===== config.mk =====
export PLATFORM = asap7
export DESIGN_NAME = pdp8l_xbr_arbiter_flat
export DESIGN_NICKNAME = d
export VERILOG_FILES = /design/src/rtl/pdp8l_xbr_pkg.sv /design/src/rtl/pdp8l_xbr_arbiter_if.sv /design/src/rtl/pdp8l_xbr_arbiter.sv /design/src/flat_wrapper.sv
export SDC_FILE = /design/constraint.sdc
export NUM_CORES = 1
export LEC_CHECK = 0
export ABC_CLOCK_PERIOD_IN_PS = 450
export BUFFER_PORTS_ARGS = -buffer_cell BUFx2_ASAP7_75t_R
export CAP_MARGIN = 30
export CORE_MARGIN = 1
export CORE_UTILIZATION = 40
export CORNER = BC
export CTS_CLUSTER_DIAMETER = 15
export CTS_CLUSTER_SIZE = 8
export DETAILED_ROUTE_END_ITERATION = 10
export GPL_ROUTABILITY_DRIVEN = 0
export PLACE_DENSITY = 0.6
export SETUP_SLACK_MARGIN = 20.0
export SLEW_MARGIN = 10
export SYNTH_ARGS = -nofsm -noshare
export SYNTH_HDL_FRONTEND = slang
export SYNTH_SLANG_ARGS = --single-unit

===== constraint.sdc =====
# times in ps, capacitances in fF
create_clock -name CLOCK -period 450 [get_ports CLOCK]
set_input_delay 67.5 -clock CLOCK [delete_from_list [all_inputs] [get_ports CLOCK]]
set_output_delay 67.5 -clock CLOCK [all_outputs]
set_load 1 [all_outputs]

===== src/rtl/pdp8l_xbr_pkg.sv =====
// Shared constants, register map and ARM access FSM states for the xbr arbiter.
package pdp8l_xbr_pkg;

  localparam int unsigned AW = 15;  // word address width (32K words)
  localparam int unsigned DW = 12;  // word data width

  localparam logic [11:0] XbrVersion = 12'h001;
  // 'X' 'B', size code 1, version
  localparam logic [31:0] XbrIdent   = {20'h58421, XbrVersion};

  localparam logic [1:0] RegIdent = 2'd0;
  localparam logic [1:0] RegAddr  = 2'd1;
  localparam logic [1:0] RegWdat  = 2'd2;
  localparam logic [1:0] RegRead  = 2'd3;

  typedef enum logic [1:0] {
    StIdle,
    StPend,
    StIssue,
    StCapt
  } arm_st_e;

  // Status word layout shared by registers 1 and 2.
  function automatic logic [31:0] stat_word(input logic busy, input logic done,
                                            input logic ovr, input logic [28:0] low);
    return {busy, done, ovr, low};
  endfunction

endpackage


===== src/rtl/pdp8l_xbr_arbiter_if.sv =====
// ARM register port, PDP-side xbr bus and block RAM port of the xbr arbiter.
interface pdp8l_xbr_arbiter_if;
  import pdp8l_xbr_pkg::*;

  logic          armwrite;
  logic [1:0]    armraddr;
  logic [1:0]    armwaddr;
  logic [31:0]   armwdata;
  logic [31:0]   armrdata;

  logic [AW-1:0] xbraddr;
  logic [DW-1:0] xbrwdat;
  logic [DW-1:0] xbrrdat;
  logic          xbrenab;
  logic          xbrwena;

  logic [AW-1:0] ramaddr;
  logic [DW-1:0] ramwdat;
  logic [DW-1:0] ramrdat;
  logic          ramen;
  logic          ramwe;

  // Environment side: ARM core, extended-memory controller and RAM read data.
  modport master (
    output armwrite, armraddr, armwaddr, armwdata, xbraddr, xbrwdat, xbrenab, xbrwena,
           ramrdat,
    input  armrdata, xbrrdat, ramaddr, ramwdat, ramen, ramwe
  );

  // Arbiter side.
  modport slave (
    input  armwrite, armraddr, armwaddr, armwdata, xbraddr, xbrwdat, xbrenab, xbrwena,
           ramrdat,
    output armrdata, xbrrdat, ramaddr, ramwdat, ramen, ramwe
  );

endinterface


===== src/rtl/pdp8l_xbr_arbiter.sv =====
// PDP/ARM arbiter for the extended-memory block RAM. The PDP xbr port always wins; the
// ARM single-word port only issues in cycles with xbrenab low.
// Optional build macro PDP8L_XBR_AUTOINC_EN: post-increment the ARM address after each
// completed access, suppressible for one access by reg1 wdata[31].
module pdp8l_xbr_arbiter
  import pdp8l_xbr_pkg::*;
(
  input logic                CLOCK,
  input logic                RESET,
  pdp8l_xbr_arbiter_if.slave bus
);

  arm_st_e       state_q, state_d;
  logic [AW-1:0] addr_q, addr_pend_q;
  logic          addr_pend_vld_q;
  logic [DW-1:0] wdat_q, ardat_q;
  logic          op_we_q;
  logic          busy_q, done_q, ovr_q;
  logic [15:0]   pdpcnt_q, armwait_q;
  logic          xbrenab_q;
`ifdef PDP8L_XBR_AUTOINC_EN
  logic          noinc_q, noinc_pend_q;
`endif

  logic wr_addr, wr_start_w, wr_start_r, start, accept, arm_done;

  logic unused_wdata;
  assign unused_wdata = ^bus.armwdata[31:AW];

  assign wr_addr    = bus.armwrite && (bus.armwaddr == RegAddr);
  assign wr_start_w = bus.armwrite && (bus.armwaddr == RegWdat);
  assign wr_start_r = bus.armwrite && (bus.armwaddr == RegRead) && bus.armwdata[0];
  assign start      = wr_start_w || wr_start_r;
  assign accept     = start && !busy_q;

  // A write finishes in its issue cycle; a read finishes in the capture cycle.
  assign arm_done = (state_q == StCapt) ||
                    ((state_q == StIssue) && !bus.xbrenab && op_we_q);

  assign bus.xbrrdat = bus.ramrdat;

  // ARM access FSM state register.
  always_ff @(posedge CLOCK) begin
    if (RESET) begin
      state_q <= StIdle;
    end else begin
      state_q <= state_d;
    end
  end

  // ARM FSM next state; a PDP enable in the issue cycle pushes the access back to PEND.
  always_comb begin
    state_d = state_q;
    unique case (state_q)
      StIdle:  if (accept) state_d = StPend;
      StPend:  if (!bus.xbrenab) state_d = StIssue;
      StIssue: begin
        if (bus.xbrenab) begin
          state_d = StPend;
        end else if (op_we_q) begin
          state_d = StIdle;
        end else begin
          state_d = StCapt;
        end
      end
      StCapt:  state_d = StIdle;
    endcase
  end

  // RAM port mux: PDP first, then an issuing ARM access, otherwise idle.
  always_comb begin
    bus.ramen   = 1'b0;
    bus.ramwe   = 1'b0;
    bus.ramaddr = '0;
    bus.ramwdat = '0;
    if (!RESET) begin
      if (bus.xbrenab) begin
        bus.ramen   = 1'b1;
        bus.ramwe   = bus.xbrwena;
        bus.ramaddr = bus.xbraddr;
        bus.ramwdat = bus.xbrwdat;
      end else if (state_q == StIssue) begin
        bus.ramen   = 1'b1;
        bus.ramwe   = op_we_q;
        bus.ramaddr = addr_q;
        bus.ramwdat = wdat_q;
      end
    end
  end

  // ARM register read mux.
  always_comb begin
    bus.armrdata = '0;
    unique case (bus.armraddr)
      RegIdent: bus.armrdata = XbrIdent;
      RegAddr:  bus.armrdata = stat_word(busy_q, done_q, ovr_q, {{(29-AW){1'b0}}, addr_q});
      RegWdat:  bus.armrdata = stat_word(busy_q, done_q, ovr_q, {{(29-DW){1'b0}}, ardat_q});
      RegRead:  bus.armrdata = {pdpcnt_q, armwait_q};
    endcase
  end

  // Registers, status flags, address update and counters.
  always_ff @(posedge CLOCK) begin
    if (RESET) begin
      addr_q          <= '0;
      addr_pend_q     <= '0;
      addr_pend_vld_q <= 1'b0;
      wdat_q          <= '0;
      ardat_q         <= '0;
      op_we_q         <= 1'b0;
      busy_q          <= 1'b0;
      done_q          <= 1'b0;
      ovr_q           <= 1'b0;
      pdpcnt_q        <= '0;
      armwait_q       <= '0;
      xbrenab_q       <= 1'b0;
`ifdef PDP8L_XBR_AUTOINC_EN
      noinc_q         <= 1'b0;
      noinc_pend_q    <= 1'b0;
`endif
    end else begin
      xbrenab_q <= bus.xbrenab;
      if (bus.xbrenab && !xbrenab_q) begin
        pdpcnt_q <= pdpcnt_q + 16'd1;
      end
      if ((state_q == StPend) && bus.xbrenab && (armwait_q != 16'hFFFF)) begin
        armwait_q <= armwait_q + 16'd1;
      end

      if (accept) begin
        busy_q  <= 1'b1;
        done_q  <= 1'b0;
        op_we_q <= wr_start_w;
        if (wr_start_w) begin
          wdat_q <= bus.armwdata[DW-1:0];
        end
      end else if (start) begin
        ovr_q <= 1'b1;
      end

      // The RAM output still holds the ARM read even if the PDP is enabled now.
      if (state_q == StCapt) begin
        ardat_q <= bus.ramrdat;
      end

      if (arm_done) begin
        busy_q <= 1'b0;
        done_q <= 1'b1;
        if (addr_pend_vld_q) begin
          addr_q          <= addr_pend_q;
          addr_pend_vld_q <= 1'b0;
`ifdef PDP8L_XBR_AUTOINC_EN
          noinc_q         <= noinc_pend_q;
        end else begin
          if (!noinc_q) begin
            addr_q <= addr_q + AW'(1);
          end
          noinc_q <= 1'b0;
`endif
        end
      end

      // An address write during an op is parked until that op completes.
      if (wr_addr) begin
        ovr_q <= 1'b0;
        if (busy_q && !arm_done) begin
          addr_pend_q     <= bus.armwdata[AW-1:0];
          addr_pend_vld_q <= 1'b1;
`ifdef PDP8L_XBR_AUTOINC_EN
          noinc_pend_q    <= bus.armwdata[31];
`endif
        end else begin
          addr_q <= bus.armwdata[AW-1:0];
`ifdef PDP8L_XBR_AUTOINC_EN
          noinc_q <= bus.armwdata[31];
`endif
        end
      end
    end
  end

endmodule


===== src/flat_wrapper.sv =====
// flat-port wrapper written by rule: the top's interface ports become plain ports
module pdp8l_xbr_arbiter_flat import pdp8l_xbr_pkg::*;
  (CLOCK, RESET, bus_armwrite, bus_armraddr, bus_armwaddr, bus_armwdata, bus_xbraddr, bus_xbrwdat, bus_xbrenab, bus_xbrwena, bus_ramrdat, bus_armrdata, bus_xbrrdat, bus_ramaddr, bus_ramwdat, bus_ramen, bus_ramwe);
  pdp8l_xbr_arbiter_if bus_i ();
  input logic CLOCK;
  input logic RESET;
  input wire logic [$bits(bus_i.armwrite)-1:0] bus_armwrite;
  input wire logic [$bits(bus_i.armraddr)-1:0] bus_armraddr;
  input wire logic [$bits(bus_i.armwaddr)-1:0] bus_armwaddr;
  input wire logic [$bits(bus_i.armwdata)-1:0] bus_armwdata;
  input wire logic [$bits(bus_i.xbraddr)-1:0] bus_xbraddr;
  input wire logic [$bits(bus_i.xbrwdat)-1:0] bus_xbrwdat;
  input wire logic [$bits(bus_i.xbrenab)-1:0] bus_xbrenab;
  input wire logic [$bits(bus_i.xbrwena)-1:0] bus_xbrwena;
  input wire logic [$bits(bus_i.ramrdat)-1:0] bus_ramrdat;
  output wire logic [$bits(bus_i.armrdata)-1:0] bus_armrdata;
  output wire logic [$bits(bus_i.xbrrdat)-1:0] bus_xbrrdat;
  output wire logic [$bits(bus_i.ramaddr)-1:0] bus_ramaddr;
  output wire logic [$bits(bus_i.ramwdat)-1:0] bus_ramwdat;
  output wire logic [$bits(bus_i.ramen)-1:0] bus_ramen;
  output wire logic [$bits(bus_i.ramwe)-1:0] bus_ramwe;
  assign bus_i.armwrite = bus_armwrite;
  assign bus_i.armraddr = bus_armraddr;
  assign bus_i.armwaddr = bus_armwaddr;
  assign bus_i.armwdata = bus_armwdata;
  assign bus_i.xbraddr = bus_xbraddr;
  assign bus_i.xbrwdat = bus_xbrwdat;
  assign bus_i.xbrenab = bus_xbrenab;
  assign bus_i.xbrwena = bus_xbrwena;
  assign bus_i.ramrdat = bus_ramrdat;
  assign bus_armrdata = bus_i.armrdata;
  assign bus_xbrrdat = bus_i.xbrrdat;
  assign bus_ramaddr = bus_i.ramaddr;
  assign bus_ramwdat = bus_i.ramwdat;
  assign bus_ramen = bus_i.ramen;
  assign bus_ramwe = bus_i.ramwe;
  pdp8l_xbr_arbiter u_core (.CLOCK(CLOCK), .RESET(RESET), .bus(bus_i));
endmodule

### Word-level counts from Yosys, hierarchy flattened

Cells that the tools add are included.

* flip-flop bits (word level): 94
* input bits: 80

* add/subtract/negate cells: 2
* equal/unequal tests: 12
* multiplexer cells: 27
* bitwise logic cells: 1
* reductions and logical operators: 26

Operators with widths (number)
* 32-bit case mux with 4 select lines: 1
* 15-bit two-way mux: 7
* 12-bit two-way mux: 3
* 16-bit by 1-bit adder with 16-bit output (second input constant): 2
* 16-bit inequality test (second input constant): 1
* 2-bit == test (second input constant): 6
* 1-bit logical AND: 11
* 1-bit two-way mux: 11
* 2-bit two-way mux: 4
* 2-bit case mux with 4 select lines: 1
* 2-bit AND reduction: 4
* 2-bit by 1-bit == test with 1-bit output (second input constant): 3
* 1-bit zero test: 4
* 2-bit zero test: 2
* 2-bit OR reduction: 2
* 1-bit logical OR: 2
* 2-bit by 1-bit inequality test with 1-bit output (second input constant): 1
* 2-bit inequality test (second input constant): 1
* 2-bit nonzero test: 1
* 1-bit inverter: 1

### Depth between registers and ports, before layout

Gate-level depths: netlist of run 1.

* depth after elaboration: 8
* depth in mapped cells: 7
* gate-level depth less buffers: 4

### Least setup slack after synthesis of run 1

OpenSTA, ideal clock, no wires.

* path type: input-to-output
* start point: in RESET
* end point: out bus_ramaddr[10]
* arrival: 173.3 ps
* slack: 209.2 ps
* stages: 5
* buffers on the path: 2
* cells stage by stage: BUFx2 -> NOR2x1 -> AND3x1 -> BUFx2 -> AO32x1

* longest elaborated chain between the ends: 1

Ends and longest elaborated chain
* start: declaration: line flat_wrapper.sv:6 `input logic RESET;`
* 15-bit two-way mux: line pdp8l_xbr_arbiter.sv:76 `if (!RESET) begin`
* end: declaration: line flat_wrapper.sv:18 `output wire logic [$bits(bus_i.ramaddr)-1:0] bus_ramaddr;`

No other way between the ends.

### Worst setup path in the final report of run 1

* start point: reg u_core.state_q[1]
* end point: out bus_ramaddr[0]

* longest elaborated chain between the ends: 4

Ends and longest elaborated chain
* start: declaration: line pdp8l_xbr_arbiter.sv:13 `arm_st_e state_q, state_d;`
* start signal: assignment: line pdp8l_xbr_arbiter.sv:45 `state_q <= StIdle;`
* start signal: assignment: line pdp8l_xbr_arbiter.sv:47 `state_q <= state_d;`
* 2-bit == test: line pdp8l_xbr_arbiter.sv:82 `end else if (state_q == StIssue) begin`
* 15-bit two-way mux: line pdp8l_xbr_arbiter.sv:82
* 15-bit two-way mux: line pdp8l_xbr_arbiter.sv:77 `if (bus.xbrenab) begin`
* 15-bit two-way mux: line pdp8l_xbr_arbiter.sv:76

No other way between the ends.

==> results of run 1 <==
routing by layer:
| metal | global-route usage | part of all wire | vias to the layer above |
|---|---|---|---|
| M7 | 0 | 0 | - |
| M6 | 0 | 0 | 0 |
| M5 | 0.0331 | 0.046 | 0 |
| M4 | 0.0228 | 0.074 | 91 |
| M3 | 0.169 | 0.49 | 322 |
| M2 | 0.187 | 0.39 | 3250 |
| M1 | - | - | 2396 |
sequential cells by signal, indices dropped and copies added, names as in the netlist:
name and flops:
u_core.addr_pend_q 15, u_core.ovr_q 1, u_core.armwait_q 16, u_core.wdat_q 12, u_core.xbrenab_q 1, u_core.ardat_q 12, u_core.addr_q 15, u_core.addr_pend_vld_q 1
u_core.pdpcnt_q 16, u_core.busy_q 1, u_core.done_q 1, u_core.state_q 2, u_core.op_we_q 1
stage by stage:
step,area [um2],setup slack [ps],total power [W],instances,utilization
5_1_grt,89.0,84.1,0.000713,820,0.464
3_3_place_gp,86.1,137,0.000436,804,0.449
6_report,89.0,93.5,0.000695,820,0.464
2_1_floorplan,78.1,209,0.000409,629,-
4_1_cts,89.0,95.7,0.000698,820,0.464
3_5_place_dp,86.1,136,0.000437,804,0.449
final timing paths:
kind                            cells after the start                  from  slack [ps]                    end
worst max register to register                      4     u_core.state_q[1]         188  u_core.addr_pend_q[9]
worst max-delay path                                4     u_core.state_q[1]          94         bus_ramaddr[0]
worst min-delay path                                2        bus_ramrdat[8]          36      u_core.ardat_q[8]
worst min register to register                      1  u_core.armwait_q[15]          42   u_core.armwait_q[15]
layout make-up:
type | count | area [um2]
multi-input combinational | 388 | 41.7
sequential | 94 | 27.4
timing repair buffer | 144 | 10.6
clock buffer | 14 | 2.46
inverter | 76 | 3.34
tap | 102 | 2.97
fill | 990 | 103
clock inverter | 2 | 0.437
critical path, delay by kind of cell, from the launching register on:
kind	cells	cell delay [ps]
AND/OR/NAND/NOR	1	74
flip-flops	1	62
buffers and inverters	2	59
AO/OA/AOI/OAI	1	36
placed cells by master, fill, tap and decap left out, drive strengths merged, types with 19 or more instances in the layout:
cell / instances
NAND2: 50
OA211: 55
DFFHQN: 94
INV: 77
BUF: 158
AO21: 38
NOR2: 19
AO32: 28
AND3: 51
OA21: 25
OAI21: 20
cells by family after synthesis:
logic type | after synthesis | share of synthesized area
flip-flops | 94 | 0.351
AO/OA/AOI/OAI | 198 | 0.302
buffers and inverters | 147 | 0.114
AND/OR/NAND/NOR | 186 | 0.224
XOR/XNOR | 4 | 0.00822
power groups by stage:
| stage | Sequential [W] | Combinational, W | Clock (W) |
|---|---|---|---|
| 2_1_floorplan | 0.000341 | 0.0000679 | 0 |
| 3_3_place_gp | 0.000343 | 0.0000936 | 0 |
| 3_5_place_dp | 0.000343 | 0.0000944 | 0 |
| 4_1_cts | 0.000330 | 0.0000945 | 0.000274 |
| 5_1_grt | 0.000331 | 0.0000989 | 0.000283 |
| 6_report | 0.000330 | 0.0000939 | 0.000271 |
==> flow_summary.json, run 1 <==
{
  "period_minus_slack_ps": 356,
  "synthFlopType": "DFFHQNx1",
  "wl_m4_um": 134,
  "fin_tns_setup_ps": 0,
  "holdWs_ps": 36.2,
  "ys_ff_latch": 94,
  "worstPathRequired_ps": 383,
  "drt_iter0_markers": 136,
  "critPathLaunchType": "register",
  "vias_per_cell": 7.39,
  "cts_resized": 0,
  "power_leakage_nw": 53.3,
  "drive_gt1_frac": 0.377,
  "drtPass1Iterations": 4,
  "drc": 0,
  "setup_viol": 0,
  "power.share.clock": 0.390,
  "critPathKind": "reg -> out",
  "io_buffers": 135,
  "power_density_nw_per_um2": 7810,
  "postCtsHoldBufs": 0,
  "antenna_cells": 0,
  "vias": 6059,
  "grt_pass1_wl_um": 2840,
  "post_drt_wl_per_cell_um": 2.20,
  "ys_types": 32,
  "die_area_um2": 255,
  "yosysSeqAreaShare": 0.351,
  "dp_hpwl_um": 1340,
  "start_util": 0.407,
  "min_path_type": "in -> reg",
  "finalHoldViolations": 0,
  "final_nets": 793,
  "synth_top_area_share": 0.351,
  "cts.sinks": 94,
  "synth.most_common_cell": "DFFHQNx1",
  "die_width_um": 16.0,
  "clk_pin_slew_ps": 23,
  "cpMaxStageDelayCell": "AND3x1",
  "core_area_um2": 192,
  "clk_path_buf_depth": 2,
  "clock.fmax_mhz": 2810,
  "cts_root_buf": "BUFx4",
  "swShare": 0.254,
  "areaGrowthSynthToFinish_pct": 14.0,
  "clock_skew_ps": 3.45,
  "pwr-share-seq": 0.475,
  "crit_chain": "INVx1 -> AND3x1 -> AO32x1 -> BUFx2",
  "avgSynthCellArea_um2": 0.124,
  "htree_levels": 3,
  "slew_headroom": 0.495,
  "power.switching_w": 0.000177,
  "fin_crit_sh": 0.792,
  "io_pins": 153,
  "wl_m3_um": 887,
  "cts_buffers": 9,
  "die_y_um": 16.0,
  "synth_top_area_cell": "DFFHQNx1",
  "m2Wirelength_um": 699,
  "yosys_warnings": 1,
  "maxCapViolations": 0,
  "synthesis.area_um2": 78.1,
  "row_count": 51,
  "synth.top_cells.by_count": "DFFHQNx1 (94), INVx1 (76), BUFx2 (61), OA211x2 (55), NAND2x1 (50)",
  "endpoint_kind": "output pin",
  "cpPeakStageDelay_ps": 74,
  "vdd_ir_drop_max_v": 0.00304,
  "grt_setup_unrepaired": "no",
  "synthArstFlopShare": 0,
  "intPower_w": 0.000519,
  "cp.arrival_ps": 289,
  "grt_usage": 0.0846,
  "drt-total-wl_um": 1810,
  "cts_setup_buffers": 0,
  "yosys-top-cells-area": "DFFHQNx1 (35%), OA211x2 (8.2%), BUFx2 (5.7%)",
  "tritoncts": "done",
  "syn-num-nets": 709,
  "cp_max_fo": 28,
  "final_antenna_net_count": 0,
  "grt_max_degree": 50,
  "grt_pass1_vias": 5732,
  "synthCells": 629,
  "worst_pin_slew_ps": 161,
  "overflow": 0,
  "status": "complete, no violations",
  "clock_latency_ps": 50,
  "drv_slew": 0,
  "combPwrFrac": 0.135
}
(Power assumes the default switching activity.)
==> run 2, diff against run 1 <==
--- a/config.mk
+++ b/config.mk
@@ -5,7 +5,7 @@
 export SDC_FILE = /design/constraint.sdc
 export NUM_CORES = 1
 export LEC_CHECK = 0
-export ABC_CLOCK_PERIOD_IN_PS = 450
+export ABC_CLOCK_PERIOD_IN_PS = 350
 export BUFFER_PORTS_ARGS = -buffer_cell BUFx2_ASAP7_75t_R
 export CAP_MARGIN = 30
 export CORE_MARGIN = 1
==> constraint.sdc (replaced) <==
# times in ps, capacitances in fF
create_clock -name CLOCK -period 350 [get_ports CLOCK]
set_input_delay 52.5 -clock CLOCK [delete_from_list [all_inputs] [get_ports CLOCK]]
set_output_delay 52.5 -clock CLOCK [all_outputs]
set_load 1 [all_outputs]
==> run 2 against run 1 <==
Effect of this change: final area fell by 1.1%; sequential share of layout area rose by 0.35 points; combinational power rose by 29%; sequential cell count did not move; via count rose by 0.40%; highest routed layer unchanged.
==> flow_summary.json, run 2 (synthesis results as in run 1) <==
{
  "status": "complete, no violations",
  "period_minus_slack_ps": 308,
  "cpPeakStageDelay_ps": 69,
  "areaGrowthSynthToFinish_pct": 12.7,
  "worstPathRequired_ps": 298,
  "grt_pass1_vias": 5909,
  "core_area_um2": 192,
  "critPathKind": "reg -> out",
  "vias_per_cell": 7.40,
  "drive_gt1_frac": 0.379,
  "min_path_type": "in -> reg",
  "cp_max_fo": 28,
  "fin_crit_sh": 0.880,
  "cp_num_buf_inv": 2,
  "cts_root_buf": "BUFx4",
  "io_pins": 153,
  "crit_family": "simple AND/OR/NAND/NOR gates",
  "combPwrFrac": 0.156,
  "finalNonFillerCells": 822,
  "cts_setup_buffers": 0,
  "htree_levels": 3,
  "clk_path_buf_depth": 2,
  "fin_area_um2": 88.0,
  "clock.fmax_mhz": 3250,
  "cp.arrival_ps": 256,
  "drtPass1Iterations": 4,
  "grt_pass1_wl_um": 2880,
  "wl_m4_um": 138,
  "row_count": 51,
  "post_drt_wl_per_cell_um": 2.20,
  "critPathLaunchType": "register",
  "holdWs_ps": 21.3,
  "grt_usage": 0.0852,
  "vdd_ir_drop_max_v": 0.00235,
  "power_density_nw_per_um2": 8840,
  "final_nets": 795,
  "drv_slew": 0,
  "final_antenna_net_count": 0,
  "cpMaxStageDelayCell": "AND3x1",
  "drt_iter0_markers": 129,
  "drt-total-wl_um": 1810,
  "numPlacedInstances": 806,
  "clock_skew_ps": 3.58,
  "cts.sinks": 94,
  "postCtsHoldBufs": 0,
  "tritoncts": "done",
  "dp_hpwl_um": 1350,
  "layout_common_cells": "BUFx2 (138), DFFHQNx1 (94), INVx1 (75)",
  "finalHoldViolations": 0,
  "setup_viol": 0,
  "grt_max_degree": 40,
  "slew_headroom": 0.496,
  "intPower_w": 0.000563,
  "cts_buffers": 9,
  "maxCapViolations": 0,
  "endpoint_kind": "output pin",
  "wl_m3_um": 874,
  "die_area_um2": 255,
  "post_dp_cell_area_um2": 86.4,
  "clk_pin_slew_ps": 20,
  "crit_chain": "INVx1 -> AND3x1 -> AO32x1 -> BUFx2",
  "cts_resized": 0,
  "clock_latency_ps": 49,
  "antenna_cells": 0,
  "m2Wirelength_um": 704,
  "worst_pin_slew_ps": 161,
  "io_buffers": 135,
  "overflow": 0,
  "power.switching_w": 0.000215,
  "top_layer": "M5",
  "fin_tns_setup_ps": 0,
  "power.share.clock": 0.299,
  "die_y_um": 16.0,
  "vias": 6083,
  "grt_setup_unrepaired": "no",
  "die_width_um": 16.0,
  "top_regs": "u_core.armwait_q: 16 flops, u_core.pdpcnt_q: 16 flops",
  "start_util": 0.407,
  "swShare": 0.276,
  "pwr-share-seq": 0.546,
  "drc": 0,
  "power_leakage_nw": 52.4,
  "final_common_cell": "BUFx2"
}
## run 2: cell count changes in the layout (fill, tap and decap cells not counted), sizes merged
cell,delta
INV,+1
CKINVDC,-1
BUF,+2
## run 2: layout make-up
type | instances | area [um2]
Clock buffer | 14 | 1.37
Clock inverter | 2 | 0.190
Fill cell | 1013 | 104
Inverter | 76 | 3.34
Multi-Input combinational cell | 388 | 41.7
Sequential cell | 94 | 27.4
Tap cell | 102 | 2.97
Timing Repair Buffer | 146 | 11.0
## run 2: metrics by stage
stage / total power [W] / util / setup WS, ps
final: 0.000778 / 0.459 / 41.9
after global routing: 0.000798 / 0.459 / 34.0
after CTS: 0.000780 / 0.459 / 42.7
after detailed placement: 0.000562 / 0.451 / 51.9
after global placement: 0.000561 / 0.451 / 54.0
after floorplan: 0.000526 / - / 139
## run 2: layer usage
| metal | up-vias | GRT usage |
|---|---|---|
| M1 | 2400 | - |
| M2 | 3247 | 0.185 |
| M3 | 337 | 0.170 |
| M4 | 99 | 0.0269 |
| M5 | 0 | 0.0334 |
| M6 | 0 | 0 |
| M7 | - | 0 |
## run 2: path summary, 6_finish.rpt
path | cells past startpoint | start | end | slack, ps
worst max-delay path | 4 | u_core.state_q[1] | bus_ramaddr[2] | 42
worst min-delay path | 2 | RESET | u_core.armwait_q[15] | 21
worst max register to register | 4 | u_core.state_q[0] | u_core.addr_pend_q[10] | 88
worst min register to register | 1 | u_core.armwait_q[15] | u_core.armwait_q[15] | 41
## run 2: power by group through the flow
stage	clock, W	sequential (W)	combinational [W]
finish	0.000232	0.000425	0.000121
global placement	0	0.000441	0.000120
floorplan	0	0.000438	0.0000873
CTS	0.000234	0.000425	0.000122
detailed placement	0	0.000441	0.000121
global route	0.000246	0.000425	0.000127
==> run 3, diff against run 2 <==
--- a/config.mk
+++ b/config.mk
@@ -15,7 +15,8 @@
 export CTS_CLUSTER_SIZE = 8
 export DETAILED_ROUTE_END_ITERATION = 10
 export GPL_ROUTABILITY_DRIVEN = 0
-export PLACE_DENSITY = 0.6
+export GPL_TIMING_DRIVEN = 0
+export PLACE_DENSITY = 0.75
 export SETUP_SLACK_MARGIN = 20.0
 export SLEW_MARGIN = 10
 export SYNTH_ARGS = -nofsm -noshare
==> run 3 against run 2 <==
Effect of this change: count of clock-buffer cells in the layout fell by 1; clock skew rose by 0.52 ps; largest cell class unchanged; largest power group unchanged; sequential share of layout area fell by 1.7 points; first-iteration DRC count rose by 22%; total power rose by 13%; via count rose by 4.6%; critical path type unchanged; non-clock buffer count rose by 57; hold slack got worse by 0.17 ps; highest routed layer unchanged; critical endpoint is now bus_ramaddr[10].
==> flow_summary.json, run 3 (synthesis results as in run 1) <==
{
  "clock_latency_ps": 51,
  "postCtsHoldBufs": 0,
  "areaGrowthSynthToFinish_pct": 19.3,
  "grt_pass1_vias": 6009,
  "period_minus_slack_ps": 291,
  "io_buffers": 132,
  "endpoint_kind": "output pin",
  "io_pins": 153,
  "vdd_ir_drop_max_v": 0.00315,
  "clk_pin_slew_ps": 22,
  "min_from": "bus_armwdata[12]",
  "vias": 6363,
  "post_drt_wl_per_cell_um": 2.20,
  "clock_skew_ps": 4.10,
  "drc": 0,
  "n_fill_cell": 978,
  "cts_root_buf": "BUFx4",
  "core_area_um2": 192,
  "drtPass1Iterations": 4,
  "final_common_cell": "BUFx2",
  "fin_crit_sh": 0.831,
  "critPathKind": "reg -> out",
  "critPathLaunchType": "register",
  "start_util": 0.407,
  "setup_viol": 0,
  "cp_max_fo": 10,
  "vias_per_cell": 7.24,
  "fin_util": 0.485,
  "min_path_type": "in -> reg",
  "row_count": 51,
  "cts_setup_buffers": 0,
  "clk_path_buf_depth": 2,
  "maxCapViolations": 0,
  "drt_iter0_markers": 158,
  "drv_slew": 0,
  "r2r_start": "u_core.pdpcnt_q[2]",
  "top_regs": "u_core.armwait_q: 16 flops, u_core.pdpcnt_q: 16 flops",
  "antenna_cells": 0,
  "finalHoldViolations": 0,
  "die_area_um2": 255,
  "final_nets": 852,
  "final_antenna_net_count": 0,
  "grt_usage": 0.0910,
  "die_y_um": 16.0,
  "drt-total-wl_um": 1930,
  "rr_endpoint": "u_core.pdpcnt_q[15]",
  "grt_max_degree": 17,
  "slew_headroom": 0.793,
  "min_to": "u_core.addr_pend_q[12]",
  "layout_common_cells": "BUFx2 (193), DFFHQNx1 (94), INVx1 (76)",
  "power_density_nw_per_um2": 9470,
  "worst_pin_slew_ps": 66.4,
  "drive_gt1_frac": 0.423,
  "fin_tns_setup_ps": 0,
  "dp_hpwl_um": 1530,
  "ff2ff_path_depth": 5,
  "hold_depth": 2,
  "die_width_um": 16.0,
  "grt_pass1_wl_um": 3020,
  "worstPathRequired_ps": 298,
  "tritoncts": "done",
  "cts_resized": 0,
  "rrSetupSlack_ps": 141,
  "overflow": 0,
  "cts.sinks": 94,
  "power_leakage_nw": 57.9,
  "cp.arrival_ps": 238,
  "cts_buffers": 9,
  "grt_setup_unrepaired": "no",
  "status": "complete, no violations",
  "htree_levels": 3,
  "clock.fmax_mhz": 3440
}
## run 3: per-layer routing
metal / track usage / wire (um)
M2: 0.201 / 720
M5: 0.0330 / 86
M4: 0.0269 / 183
M7: 0 / 0
M3: 0.182 / 942
M6: 0 / 0
## run 3: per-stage QoR
stage	instance area, um2	hold slack (ps)	power [W]	setup WS [ps]	cells
floorplan	78.1	38.5	0.000526	139	629
global placement	90.7	40.5	0.000572	106	863
detailed placement	90.7	40.7	0.000572	107	863
CTS	93.1	20.0	0.000884	59.9	879
global route	93.1	18.2	0.000900	50.5	879
finish	93.1	21.1	0.000882	59.2	879
## run 3: how the worst max path moves through the flow
| stage | start | to | slack [ps] | cells past startpoint |
|---|---|---|---|---|
| finish | u_core.state_q[1] | bus_ramaddr[10] | 59 | 6 |
| global route | u_core.state_q[1] | bus_ramwdat[5] | 51 | 6 |
| CTS | u_core.state_q[1] | bus_ramaddr[10] | 60 | 6 |
| detailed placement | RESET | bus_ramaddr[10] | 107 | 6 |
| global placement | RESET | bus_ramaddr[10] | 106 | 6 |
| floorplan | RESET | bus_ramaddr[10] | 139 | 5 |
## run 3: where the power goes
part	leakage, nW	switching (W)	internal [W]
sequential	15.5	0.00000806	0.000415
clock	2.17	0.000156	0.000171
combinational	40.3	0.0000687	0.0000636
## run 3: worst max-delay path: stages (launching register included)
cell and delay (ps):
DFFHQNx1 41, INVx1 13, BUFx2 25, AND3x1 39, BUFx2 30, AO32x1 23, BUFx2 14
## run 3: area by class of cell
| type | count | area [um2] | share of cell area |
|---|---|---|---|
| Buffer | 71 | 5.61 | 0.0603 |
| Multi-Input combinational cell | 388 | 41.7 | 0.448 |
| Sequential cell | 94 | 27.4 | 0.294 |
| Clock inverter | 3 | 0.321 | 0.00344 |
| Inverter | 76 | 3.32 | 0.0357 |
| Tap cell | 102 | 2.97 | 0.0319 |
| Timing Repair Buffer | 132 | 9.62 | 0.103 |
| Clock buffer | 13 | 2.14 | 0.0230 |
